### config.mk
export PLATFORM = asap7
export DESIGN_NAME = core_run_sequencer
export DESIGN_NICKNAME = d
export VERILOG_FILES = /design/src/rtl/core_run_sequencer.sv
export SDC_FILE = /design/constraint.sdc
export NUM_CORES = 1
export LEC_CHECK = 0
export BUFFER_PORTS_ARGS = -buffer_cell BUFx2_ASAP7_75t_R
export CELL_PAD_IN_SITES_DETAIL_PLACEMENT = 0
export CELL_PAD_IN_SITES_GLOBAL_PLACEMENT = 2
export CORE_AREA = 0.5 0.5 13.6 10.5
export CORNER = TC
export DETAILED_ROUTE_END_ITERATION = 12
export DIE_AREA = 0 0 14.1 11
export HOLD_SLACK_MARGIN = 2.0
export PLACE_DENSITY_LB_ADDON = 0.1
export SETUP_SLACK_MARGIN = 30.0
export SYNTH_ARGS = -nofsm -noshare
export SYNTH_HDL_FRONTEND = slang
export SYNTH_SLANG_ARGS = --single-unit
### constraint.sdc
# times in ps, capacitances in fF
create_clock -name clock -period 471 [get_ports clock]
set_input_delay 94.2 -clock clock [delete_from_list [all_inputs] [get_ports clock]]
set_output_delay 94.2 -clock clock [all_outputs]
set_load 3 [all_outputs]
### src/rtl/core_run_sequencer.sv
// Host run controller: turns a go pulse into a core req pulse, then times the run until ack or timeout.
// Define CORE_RUN_SEQ_STATS_EN to add run_count / min_cycles / max_cycles statistics outputs.
module core_run_sequencer #(
    parameter int                    CYCLE_BITS = 16,
    parameter int                    REQ_CYCLES = 2,
    parameter logic [CYCLE_BITS-1:0] TIMEOUT    = 16'hFFFF
) (
    input  logic                  clock,
    input  logic                  reset_n,
    input  logic                  go,
    output logic                  req,
    input  logic                  ack,
    output logic                  busy,
    output logic                  done,
    output logic                  timeout,
    output logic [CYCLE_BITS-1:0] cycles
`ifdef CORE_RUN_SEQ_STATS_EN
    ,
    output logic [15:0]           run_count,
    output logic [CYCLE_BITS-1:0] min_cycles,
    output logic [CYCLE_BITS-1:0] max_cycles
`endif
);

    // state  | meaning
    // IDLE   | after reset, waiting for go
    // LAUNCH | req held high for REQ_CYCLES cycles, ack ignored
    // RUN    | counting non-ack cycles until ack or timeout
    // DONE   | result and flags held until the next go

    typedef enum logic [1:0] {
        S_IDLE,
        S_LAUNCH,
        S_RUN,
        S_DONE
    } state_t;

    localparam int                REQ_W    = (REQ_CYCLES > 1) ? $clog2(REQ_CYCLES) : 1;
    localparam logic [REQ_W-1:0]  REQ_LAST = REQ_W'(REQ_CYCLES - 1);

    state_t                  state, state_nxt;
    logic [1:0]              rst_sync;
    logic [REQ_W-1:0]        req_cnt, req_cnt_nxt;
    logic [CYCLE_BITS-1:0]   run_cnt, run_cnt_nxt, cycles_nxt;
    logic                    req_nxt, busy_nxt, done_nxt, timeout_nxt;

    // Launches are blocked until the reset release has passed through both sync flops.
    always_ff @(posedge clock or negedge reset_n) begin
        if (!reset_n) begin
            rst_sync <= 2'b00;
        end else begin
            rst_sync <= {rst_sync[0], 1'b1};
        end
    end

    always_ff @(posedge clock or negedge reset_n) begin
        if (!reset_n) begin
            state   <= S_IDLE;
            req_cnt <= '0;
            run_cnt <= '0;
            cycles  <= '0;
            req     <= 1'b0;
            busy    <= 1'b0;
            done    <= 1'b0;
            timeout <= 1'b0;
        end else begin
            state   <= state_nxt;
            req_cnt <= req_cnt_nxt;
            run_cnt <= run_cnt_nxt;
            cycles  <= cycles_nxt;
            req     <= req_nxt;
            busy    <= busy_nxt;
            done    <= done_nxt;
            timeout <= timeout_nxt;
        end
    end

    always_comb begin
        state_nxt   = state;
        req_cnt_nxt = req_cnt;
        run_cnt_nxt = run_cnt;
        cycles_nxt  = cycles;
        req_nxt     = 1'b0;
        busy_nxt    = 1'b0;
        done_nxt    = done;
        timeout_nxt = timeout;
        case (state)
            S_IDLE, S_DONE: begin
                if (go && rst_sync[1]) begin
                    state_nxt   = S_LAUNCH;
                    req_cnt_nxt = '0;
                    cycles_nxt  = '0;
                    done_nxt    = 1'b0;
                    timeout_nxt = 1'b0;
                    req_nxt     = 1'b1;
                    busy_nxt    = 1'b1;
                end
            end
            S_LAUNCH: begin
                busy_nxt = 1'b1;
                if (req_cnt == REQ_LAST) begin
                    state_nxt   = S_RUN;
                    run_cnt_nxt = '0;
                end else begin
                    req_cnt_nxt = req_cnt + 1'b1;
                    req_nxt     = 1'b1;
                end
            end
            S_RUN: begin
                // Completion is checked first so a simultaneous ack beats the timeout.
                if (ack) begin
                    state_nxt  = S_DONE;
                    done_nxt   = 1'b1;
                    cycles_nxt = run_cnt;
                end else if (run_cnt == TIMEOUT) begin
                    state_nxt   = S_DONE;
                    timeout_nxt = 1'b1;
                    cycles_nxt  = TIMEOUT;
                end else begin
                    busy_nxt    = 1'b1;
                    run_cnt_nxt = run_cnt + 1'b1;
                end
            end
            default: state_nxt = S_IDLE;
        endcase
    end

`ifdef CORE_RUN_SEQ_STATS_EN
    always_ff @(posedge clock or negedge reset_n) begin
        if (!reset_n) begin
            run_count  <= '0;
            min_cycles <= '1;
            max_cycles <= '0;
        end else if (state == S_RUN && ack) begin
            if (run_count != 16'hFFFF) begin
                run_count <= run_count + 1'b1;
            end
            if (run_cnt < min_cycles) begin
                min_cycles <= run_cnt;
            end
            if (run_cnt > max_cycles) begin
                max_cycles <= run_cnt;
            end
        end
    end
`else
    // Without statistics the sequencer carries no extra state.
`endif

endmodule

==> results of run 1 <==
state kept, by name (all words and copies together) (netlist names):
| register | flops |
|---|---|
| state | 2 |
| done | 1 |
| req | 1 |
| rst_sync | 2 |
| run_cnt | 16 |
| cycles | 16 |
| req_cnt | 1 |
| timeout | 1 |
| busy | 1 |
final timing paths:
check	endpoint	from	slack, ps	depth (start not counted)
worst max-delay path	run_cnt[11]$_DFFE_PN0P_	run_cnt[0]$_DFFE_PN0P_	104	6
worst min-delay path	rst_sync[1]$_DFF_PN0_	rst_sync[0]$_DFF_PN0_	46	1
worst max register to register	run_cnt[11]$_DFFE_PN0P_	run_cnt[0]$_DFFE_PN0P_	104	6
worst min register to register	rst_sync[1]$_DFF_PN0_	rst_sync[0]$_DFF_PN0_	46	1
max in group asynchronous	cycles[15]$_DFFE_PN0P_	reset_n	364	1
min in group asynchronous	rst_sync[0]$_DFF_PN0_	reset_n	67	1
cell type report:
type	instances	area, sq um
flip-flops and latches	41	15.5
repair buffers	25	1.85
well taps	72	2.10
fillers	632	90.0
inverters	31	1.36
clock inverters	1	0.0729
tie cells	42	1.84
multi-input cells	124	13.0
clock buffers	7	0.758
worst reg2reg max path, stage delays in order, from the launching register on:
cell and delay [ps]:
DFFASRHQNx1_ASAP7_75t_R 82, OR4x1_ASAP7_75t_R 68, OR3x2_ASAP7_75t_R 59, OAI21x1_ASAP7_75t_R 31, BUFx3_ASAP7_75t_R 46, NAND2x1_ASAP7_75t_R 37, AOI22x1_ASAP7_75t_R 25
where the power goes:
part / internal, mW / total [mW] / switching, mW
Sequential: 0.117 / 0.143 / 0.0255
Clock: 0.0293 / 0.0637 / 0.0344
Combinational: 0.0685 / 0.178 / 0.109
Total: 0.215 / 0.384 / 0.169
layer usage:
layer / up-vias / wire [microns]
M1: 789 / -
M2: 1173 / 316
M3: 72 / 275
M4: 21 / 32
M5: 0 / 14
M6: 0 / 0
M7: - / 0
cells in the final DEF, fill, tap and decap left out, types with 3 or more instances in the layout:
cell	n
AND2x2_ASAP7_75t_R	21
AND3x1_ASAP7_75t_R	5
AO21x1_ASAP7_75t_R	14
AO32x1_ASAP7_75t_R	4
AOI21x1_ASAP7_75t_R	4
AOI22x1_ASAP7_75t_R	3
BUFx2_ASAP7_75t_R	24
BUFx4_ASAP7_75t_R	5
DFFASRHQNx1_ASAP7_75t_R	41
INVx1_ASAP7_75t_R	31
NAND2x1_ASAP7_75t_R	7
NOR2x1_ASAP7_75t_R	5
OA21x2_ASAP7_75t_R	9
OAI21x1_ASAP7_75t_R	8
OAI22x1_ASAP7_75t_R	16
OR2x2_ASAP7_75t_R	3
OR3x1_ASAP7_75t_R	9
OR4x1_ASAP7_75t_R	8
TIEHIx1_ASAP7_75t_R	42
cell families after synthesis:
family,count (synthesis),synth area share
simple gates,65,0.193
compound gates,58,0.217
buf+inv,44,0.0859
flops,41,0.497
xor+xnor,1,0.00513
other cells,1,0.00140
==> results.yml, run 1 <==
outcome:
  outcome: "complete, no violations"
worst_setup_path:
  max_stage_delay_ps: 82
  critPathLaunchType: "flop"
  worst-path-buf-inv: 1
  cp.arrival_ps: 405
  timing.setup.critical_path_class: "flop to flop"
  crit_path_cell_trace: "OR4x1 > OR3x2 > OAI21x1 > BUFx3 > NAND2x1 > AOI22x1"
  worst_path_max_delay_cell: "DFFASRHQNx1_ASAP7_75t_R"
  cp_max_fo: 20
  worst_setup_path_end_kind: "flop"
  critPathRequiredTime_ps: 509
  critPathTopFamily: "simple AND/OR/NAND/NOR gates"
synthesis:
  synth_area_sq_um: 31.2
  synthDominantCellAreaShare: 0.497
  syn_inst: 210
  synth_seq_cells: 41
  netlist_top_cells_count: "41 x DFFASRHQNx1_ASAP7_75t_R, 31 x INVx1_ASAP7_75t_R, 21 x AND2x2_ASAP7_75t_R"
  synth_cell_type_count: 27
  synth_top_flop_cell: "DFFASRHQNx1_ASAP7_75t_R"
  syn_avg_cell_area_sq_um: 0.149
  synth_warnings: 1
  synth_sequential_area_ratio: 0.497
  post_synth_main_area_contributors: "DFFASRHQNx1_ASAP7_75t_R 50%, OAI22x1_ASAP7_75t_R 7.5%, AND2x2_ASAP7_75t_R 5.9%, INVx1_ASAP7_75t_R 4.3%, AO21x1_ASAP7_75t_R 3.9%"
  synth.largest_area_cell: "DFFASRHQNx1_ASAP7_75t_R"
  synthMostInstantiatedCell: "DFFASRHQNx1_ASAP7_75t_R"
  async_reset_ff_frac: 1.00
power_and_ir_drop:
  power.ir.vdd_worst_uv: 2330
  total_power_mw: 0.384
  p_leak_nw: 22.8
  power_density_mw_per_mm2: 10500
clocking:
  cts.sinks: 41
  cts_made_buffers: 5
  ctsResizeCount: 0
  post_cts_hold_buffer_count: 0
  cts_buffer_depth: 2
  clock_tree.root_cell: "BUFx4_ASAP7_75t_R"
  tritoncts: "built"
  cts.clk_slew.worst_paths_ps: 25
  post-cts-setup-buffer-count: 0
  clk-insertion-delay-late_ps: 57
  number_of_h_tree_branching_levels: 2
sta:
  fmax_mhz: 2730
  relSlewSlack: 0.419
  timing.clock.skew_ps: 3.90
  post-route-min-period_ps: 367
  fin_ws_ps: 104
  rsz_0062_raised_after_global_routing: "no"
  hold_viol_final: 0
  setup_total_negative_slack_ps: 0
  setup_viol: 0
  timing_max_transition_violations_final: 0
  fin_hold_ws_ps: 45.7
  finalCritPeriodShare: 0.778
  max_slew.worst_pin.slew_ps: 186
grt:
  grt_overflow: 0
  m2_track_utilization_from_global_routing: 0.141
  grt_use_m3: 0.0918
  use_m4: 0.0179
  grt_pass1_vias: 1858
  groute.usage.overall: 0.0536
  busiest_layer: "M2"
  wire_length_of_the_first_global_routing_pass_microns: 1010
  grt_start_max_net_pins: 42
cells_and_area:
  fin_cells: 343
  final_net_count: 274
  finish.utilization: 0.288
  ant_diodes: 0
  drive_above_1_share: 0.255
  finalInstanceArea_sq_um: 36.5
  area_delta_synth_final_pct: 16.8
drt:
  dr_total_vias: 2055
  detailedRoute.firstPassIterationCount: 2
  drt-wirelength-per-cell_microns: 1.86
  postRouteAntennaNets: 0
  first_iter_violations: 37
  drt-vias-per-instance: 5.99
  drt_drc_violations_left: 0
  wirelength_microns: 638
floorplanning:
  die_width_microns: 14.1
  die_height_microns: 11
  core-area_sq_um: 126
  initial_utilization: 0.247
  fp-row-count: 36
  die-area_sq_um: 155
  ports: 24
placement:
  dp_hpwl_microns: 440
  placedCellCount: 335
  gp_congestion: 0.521
  post_dp_cell_area_sq_um: 35.7
  io_buffer_count: 23
  pre_cts_ws_ps: 110
job:
  max-cap-violations: 0
min_path:
  min-delay-path-class: "flop to flop"
(Power assumes the default switching activity.)
==> run 2, diff against run 1 <==
- ABC_AREA: default -> 1
- CORE_AREA: 0.5 0.5 13.6 10.5 -> 0.5 0.5 15.2 11.8
- DIE_AREA: 0 0 14.1 11 -> 0 0 15.7 12.3
- clock period: 471 -> 370 ps (I/O delays scaled with it)
==> run 2 against run 1 <==
Maximum frequency increased by 13%. Critical endpoint is now run_cnt[6]$_DFFE_PN0P_. Die area up 25%. Sequential power grew 4%. Synthesized cell count is 45% higher.
==> results.yml, run 2 <==
placement:
  gp_congestion: 0.510
  io_buffer_count: 23
  dp_hpwl_microns: 586
worst_setup_path:
  timing.setup.critical_path_class: "flop to flop"
  worst_setup_path_end_kind: "flop"
  reg2reg_slack_ps: 45
  critPathRequiredTime_ps: 414
  cp_max_fo: 16
  critPathLaunchType: "flop"
  cp.arrival_ps: 369
drt:
  drt-vias-per-instance: 5.67
  detailedRoute.firstPassIterationCount: 2
  wirelength_microns: 816
  first_iter_violations: 8
  drt_drc_violations_left: 0
  dr_total_vias: 2568
  drt-wirelength-per-cell_microns: 1.80
  postRouteAntennaNets: 0
clocking:
  cts.clk_slew.worst_paths_ps: 26
  number_of_h_tree_branching_levels: 2
  clock_tree.root_cell: "BUFx4_ASAP7_75t_R"
  cts_buffer_depth: 2
  post_cts_hold_buffer_count: 0
  clk-insertion-delay-late_ps: 58
  cts.sinks: 41
  tritoncts: "built"
  cts_made_buffers: 5
min_path:
  min-delay-path-class: "primary input to flop"
floorplanning:
  fp-row-count: 41
  initial_utilization: 0.245
  core-area_sq_um: 162
  die-area_sq_um: 193
  die_height_microns: 12.3
  ports: 24
  die_width_microns: 15.7
power_and_ir_drop:
  p_leak_nw: 30.4
  power_density_mw_per_mm2: 13000
  power.ir.vdd_worst_uv: 4170
  total_power_mw: 0.600
synthesis:
  syn_avg_cell_area_sq_um: 0.130
  synthDominantCellAreaShare: 0.392
  synth.largest_area_cell: "DFFASRHQNx1_ASAP7_75t_R"
  syn_inst: 304
  synth_sequential_area_ratio: 0.392
  async_reset_ff_frac: 1.00
  synth_cell_type_count: 20
  post_synth_main_area_contributors: "DFFASRHQNx1_ASAP7_75t_R 39%, NAND2x1_ASAP7_75t_R 14%, OAI21x1_ASAP7_75t_R 11%, NAND3x1_ASAP7_75t_R 7.3%, INVx1_ASAP7_75t_R 5.7%"
  synth_area_sq_um: 39.7
  synth_seq_cells: 41
  netlist_top_cells_count: "62 x NAND2x1_ASAP7_75t_R, 52 x INVx1_ASAP7_75t_R, 41 x DFFASRHQNx1_ASAP7_75t_R"
  synth_warnings: 1
  synthMostInstantiatedCell: "NAND2x1_ASAP7_75t_R"
  synth_top_flop_cell: "DFFASRHQNx1_ASAP7_75t_R"
sta:
  relSlewSlack: 0.391
  rsz_0062_raised_after_global_routing: "no"
  post-route-min-period_ps: 325
  timing_max_transition_violations_final: 0
  max_slew.worst_pin.slew_ps: 195
  setup_viol: 0
  fin_hold_ws_ps: 44.2
  hold_viol_final: 0
  finalCritPeriodShare: 0.879
  fmax_mhz: 3080
  timing.clock.skew_ps: 3.27
  setup_total_negative_slack_ps: 0
cells_and_area:
  area_delta_synth_final_pct: 16.7
  leading_cell_types_in_the_layout_fill_and_taps_excluded: "62 x NAND2x1_ASAP7_75t_R, 52 x INVx1_ASAP7_75t_R, 42 x TIEHIx1_ASAP7_75t_R"
  final_net_count: 374
  reg.largest.list: "cycles (16), run_cnt (16)"
  drive_above_1_share: 0.189
  ant_diodes: 0
  final_common_cell: "NAND2x1_ASAP7_75t_R"
job:
  max-cap-violations: 0
grt:
  groute.usage.overall: 0.0540
  wire_length_of_the_first_global_routing_pass_microns: 1280
  grt_start_max_net_pins: 42
  grt_pass1_vias: 2380
  grt_overflow: 0
outcome:
  outcome: "complete, no violations"
## run 2: cell types whose count changed after synthesis, moves of 10 or more
cell / change
NAND2x1_ASAP7_75t_R: +55
OAI21x1_ASAP7_75t_R: +30
INVx1_ASAP7_75t_R: +21
AND2x2_ASAP7_75t_R: -17
NAND3x1_ASAP7_75t_R: +17
OAI22x1_ASAP7_75t_R: -16
NOR2x1_ASAP7_75t_R: +11
OA21x2_ASAP7_75t_R: +10
## run 2: final cells by class
class,instances,area (sq um)
clock buffer,7,0.889
clock inverter,1,0.102
fill,815,116
inverter,52,2.27
multi-input combinational,195,20.5
sequential,41,15.5
tap,82,2.39
tie,42,1.84
timing repair buffer,33,2.73
## run 2: per-stage QoR
| step | util | instances | area, sq um | worst slack [ps] |
|---|---|---|---|---|
| 6_report | 0.286 | 453 | 46.3 | 44.9 |
| 5_1_grt | 0.286 | 453 | 46.3 | 30.7 |
| 4_1_cts | 0.284 | 451 | 46.1 | 38.6 |
| 3_5_place_dp | 0.278 | 443 | 45.1 | 38.9 |
| 3_3_place_gp | 0.278 | 443 | 45.1 | 42.0 |
| 2_1_floorplan | - | 345 | 41.5 | 57.0 |
## run 2: worst paths after layout
kind	from	cells past startpoint	endpoint
min in group asynchronous	reset_n	1	run_cnt[10]$_DFFE_PN0P_
worst min-delay path	ack	2	done$_DFFE_PN0P_
worst max-delay path	run_cnt[0]$_DFFE_PN0P_	9	run_cnt[6]$_DFFE_PN0P_
max in group asynchronous	reset_n	1	cycles[15]$_DFFE_PN0P_
worst max register to register	run_cnt[0]$_DFFE_PN0P_	9	run_cnt[6]$_DFFE_PN0P_
worst min register to register	rst_sync[0]$_DFF_PN0_	1	rst_sync[1]$_DFF_PN0_
## run 2: cells by family after synthesis
family | count (synthesis) | share of synthesized area
AO/OA/AOI/OAI | 78 | 0.217
flip-flops | 41 | 0.392
buffers and inverters | 67 | 0.0897
AND/OR/NAND/NOR | 117 | 0.300
other | 1 | 0.00110
## run 2: power breakdown
part,total [mW],switching (mW),internal [mW]
clock,0.0942,0.0477,0.0465
sequential,0.149,0.0149,0.134
combinational,0.357,0.245,0.111
## run 2: critical path: stages, from the launching register on
cell and delay [ps]:
DFFASRHQNx1_ASAP7_75t_R 74, NOR2x2_ASAP7_75t_R 27, NAND2x2_ASAP7_75t_R 29, NOR2x2_ASAP7_75t_R 29, NAND2x2_ASAP7_75t_R 31, OAI21x1_ASAP7_75t_R 19
AOI21x1_ASAP7_75t_R 15, BUFx3_ASAP7_75t_R 42, NAND2x1_ASAP7_75t_R 24, NAND2x2_ASAP7_75t_R 13
## run 2: what timing repair did
item	CTS	global route
setup buffers	0	2
setup endpoints to repair	0	16
gates resized for setup	0	0
## run 2: metal layers
layer,GRT usage,share of wire,wire length (microns)
M5,0.0115,0.016,13
M2,0.145,0.52,421
M6,0,0,0
M4,0.0152,0.040,33
M3,0.0940,0.43,348
M7,0,0,0
==> run 3, diff against run 2 <==
- CTS_BUF_LIST: default -> BUFx8_ASAP7_75t_R
- HOLD_SLACK_MARGIN: 2.0 -> default
- RECOVER_POWER: default -> 50
==> run 3 against run 2 <==
Non-clock buffer count unchanged. Largest power group unchanged. Maximum frequency rose by 0.24%. Hold slack improved by 2.8 ps. First-iteration DRC count rose by 50%. Sequential power about the same. Clock skew is 0.92 ps lower. Total power rose by 2.2%. Combinational power about the same.
==> results.yml, run 3 (same netlist as run 2, synthesis figures left out) <==
drt:
  wl_m2_microns: 418
  wirelength_microns: 814
  drt-vias-per-instance: 5.62
  drt-wirelength-per-cell_microns: 1.80
  dr_wl_m4_microns: 35
  wl_m3_microns: 348
  first_iter_violations: 12
  detailedRoute.firstPassIterationCount: 3
  dr_total_vias: 2548
  drt_drc_violations_left: 0
  postRouteAntennaNets: 0
min_path:
  min_from: "rst_sync[0]$_DFF_PN0_"
  hold_path_depth: 1
  min-delay-path-class: "flop to flop"
  hold_path_end: "rst_sync[1]$_DFF_PN0_"
power_and_ir_drop:
  power.ir.vdd_worst_uv: 4190
  p_leak_nw: 30.8
  power_density_mw_per_mm2: 13200
clocking:
  cts_made_buffers: 5
  cts_buffer_depth: 2
  tritoncts: "built"
  number_of_h_tree_branching_levels: 2
  clk-insertion-delay-late_ps: 49
  clock_tree.root_cell: "BUFx8_ASAP7_75t_R"
  cts.sinks: 41
  ctsResizeCount: 0
  post_cts_hold_buffer_count: 0
  cts.clk_slew.worst_paths_ps: 17
  post-cts-setup-buffer-count: 0
sta:
  hold_viol_final: 0
  finalCritPeriodShare: 0.876
  fmax_mhz: 3080
  timing.clock.skew_ps: 2.35
  setup_viol: 0
  timing_max_transition_violations_final: 0
  rsz_0062_raised_after_global_routing: "no"
  setup_total_negative_slack_ps: 0
  max_slew.worst_pin.slew_ps: 199
  post-route-min-period_ps: 324
  relSlewSlack: 0.379
cells_and_area:
  reg.largest.list: "cycles (16), run_cnt (16)"
  area_delta_synth_final_pct: 17.2
  ant_diodes: 0
  final_common_cell: "NAND2x1_ASAP7_75t_R"
  drive_above_1_share: 0.189
  fill_cells: 812
  leading_cell_types_in_the_layout_fill_and_taps_excluded: "62 x NAND2x1_ASAP7_75t_R, 52 x INVx1_ASAP7_75t_R, 42 x TIEHIx1_ASAP7_75t_R"
  final_net_count: 374
  area_of_the_multi_input_gates_sq_um: 20.5
  area_taken_by_flip_flops_and_latches_sq_um: 15.5
  finish.utilization: 0.287
outcome:
  outcome: "complete, no violations"
grt:
  grt_start_max_net_pins: 42
  groute.usage.overall: 0.0540
  grt_pass1_vias: 2375
  wire_length_of_the_first_global_routing_pass_microns: 1280
  grt_overflow: 0
worst_setup_path:
  timing.setup.critical_path_class: "flop to flop"
  crit-reg2reg-capture: "run_cnt[6]$_DFFE_PN0P_"
  cp_max_fo: 16
  worstReg2RegStart: "run_cnt[0]$_DFFE_PN0P_"
  reg2reg_slack_ps: 46
  worst_setup_path_end_kind: "flop"
  critPathRequiredTime_ps: 403
  number_of_cells_traversed_by_the_worst_register_to_register_path: 9
  critPathLaunchType: "flop"
  cp.arrival_ps: 357
floorplanning:
  core-area_sq_um: 162
  initial_utilization: 0.245
  die_height_microns: 12.3
  die_width_microns: 15.7
  ports: 24
  fp-row-count: 41
  die-area_sq_um: 193
job:
  max-cap-violations: 0
placement:
  dp_hpwl_microns: 586
  gp_congestion: 0.510
  io_buffer_count: 23
run 3: cell count changes in the layout (fill, tap and decap cells not counted):
cell                previous run  this run
BUFx8_ASAP7_75t_R              1         6
INVx2_ASAP7_75t_R              0         1
BUFx10_ASAP7_75t_R             1         0
BUFx4_ASAP7_75t_R              5         0
run 3: worst max-delay path: stages (launching register included):
cell	delay [ps]
DFFASRHQNx1_ASAP7_75t_R	71
NOR2x2_ASAP7_75t_R	27
NAND2x2_ASAP7_75t_R	29
NOR2x2_ASAP7_75t_R	30
NAND2x2_ASAP7_75t_R	31
OAI21x1_ASAP7_75t_R	19
AOI21x1_ASAP7_75t_R	15
BUFx3_ASAP7_75t_R	42
NAND2x1_ASAP7_75t_R	24
NAND2x2_ASAP7_75t_R	13
run 3: metal layers:
metal	global-route usage	share of wire	vias to the layer above
M1	-	-	1043
M2	0.146	0.51	1429
M3	0.0942	0.43	59
M4	0.0152	0.043	17
M5	0.0102	0.014	0
M6	0	0	0
M7	0	0	-
run 3: report_power, final:
| part | internal, mW | total, mW | switching (mW) |
|---|---|---|---|
| logic | 0.111 | 0.356 | 0.245 |
| clock network | 0.0575 | 0.107 | 0.0495 |
| registers | 0.135 | 0.150 | 0.0149 |
| total | 0.304 | 0.613 | 0.309 |
run 3: worst max-delay path by stage:
stage	startpoint	to	slack [ps]
2_1_floorplan	run_cnt[0]$_DFFE_PN0P_	run_cnt[6]$_DFFE_PN0P_	57
5_1_grt	run_cnt[0]$_DFFE_PN0P_	run_cnt[6]$_DFFE_PN0P_	32
4_1_cts	run_cnt[0]$_DFFE_PN0P_	cycles[12]$_DFFE_PN0P_	41
6_report	run_cnt[0]$_DFFE_PN0P_	run_cnt[6]$_DFFE_PN0P_	46
3_3_place_gp	run_cnt[0]$_DFFE_PN0P_	cycles[12]$_DFFE_PN0P_	42
3_5_place_dp	run_cnt[0]$_DFFE_PN0P_	cycles[12]$_DFFE_PN0P_	39
run 3: layout make-up:
type | instances | area share
Multi-Input combinational cell | 195 | 0.441
Tap cell | 82 | 0.0514
Sequential cell | 41 | 0.334
Timing Repair Buffer | 33 | 0.0586
Clock buffer | 6 | 0.0226
Tie cell | 42 | 0.0395
Inverter | 52 | 0.0489
Clock inverter | 2 | 0.00345
run 3: per-stage QoR:
stage	worst slack (ps)	std cells	power, mW	hold slack (ps)	cell area [sq um]
2_1_floorplan	57.0	345	0.455	46.6	41.5
3_3_place_gp	42.0	443	0.508	50.1	45.1
3_5_place_dp	38.9	443	0.507	49.3	45.1
4_1_cts	40.7	451	0.615	46.6	46.3
5_1_grt	32.2	453	0.644	48.6	46.5
6_report	45.7	453	0.613	47.0	46.5
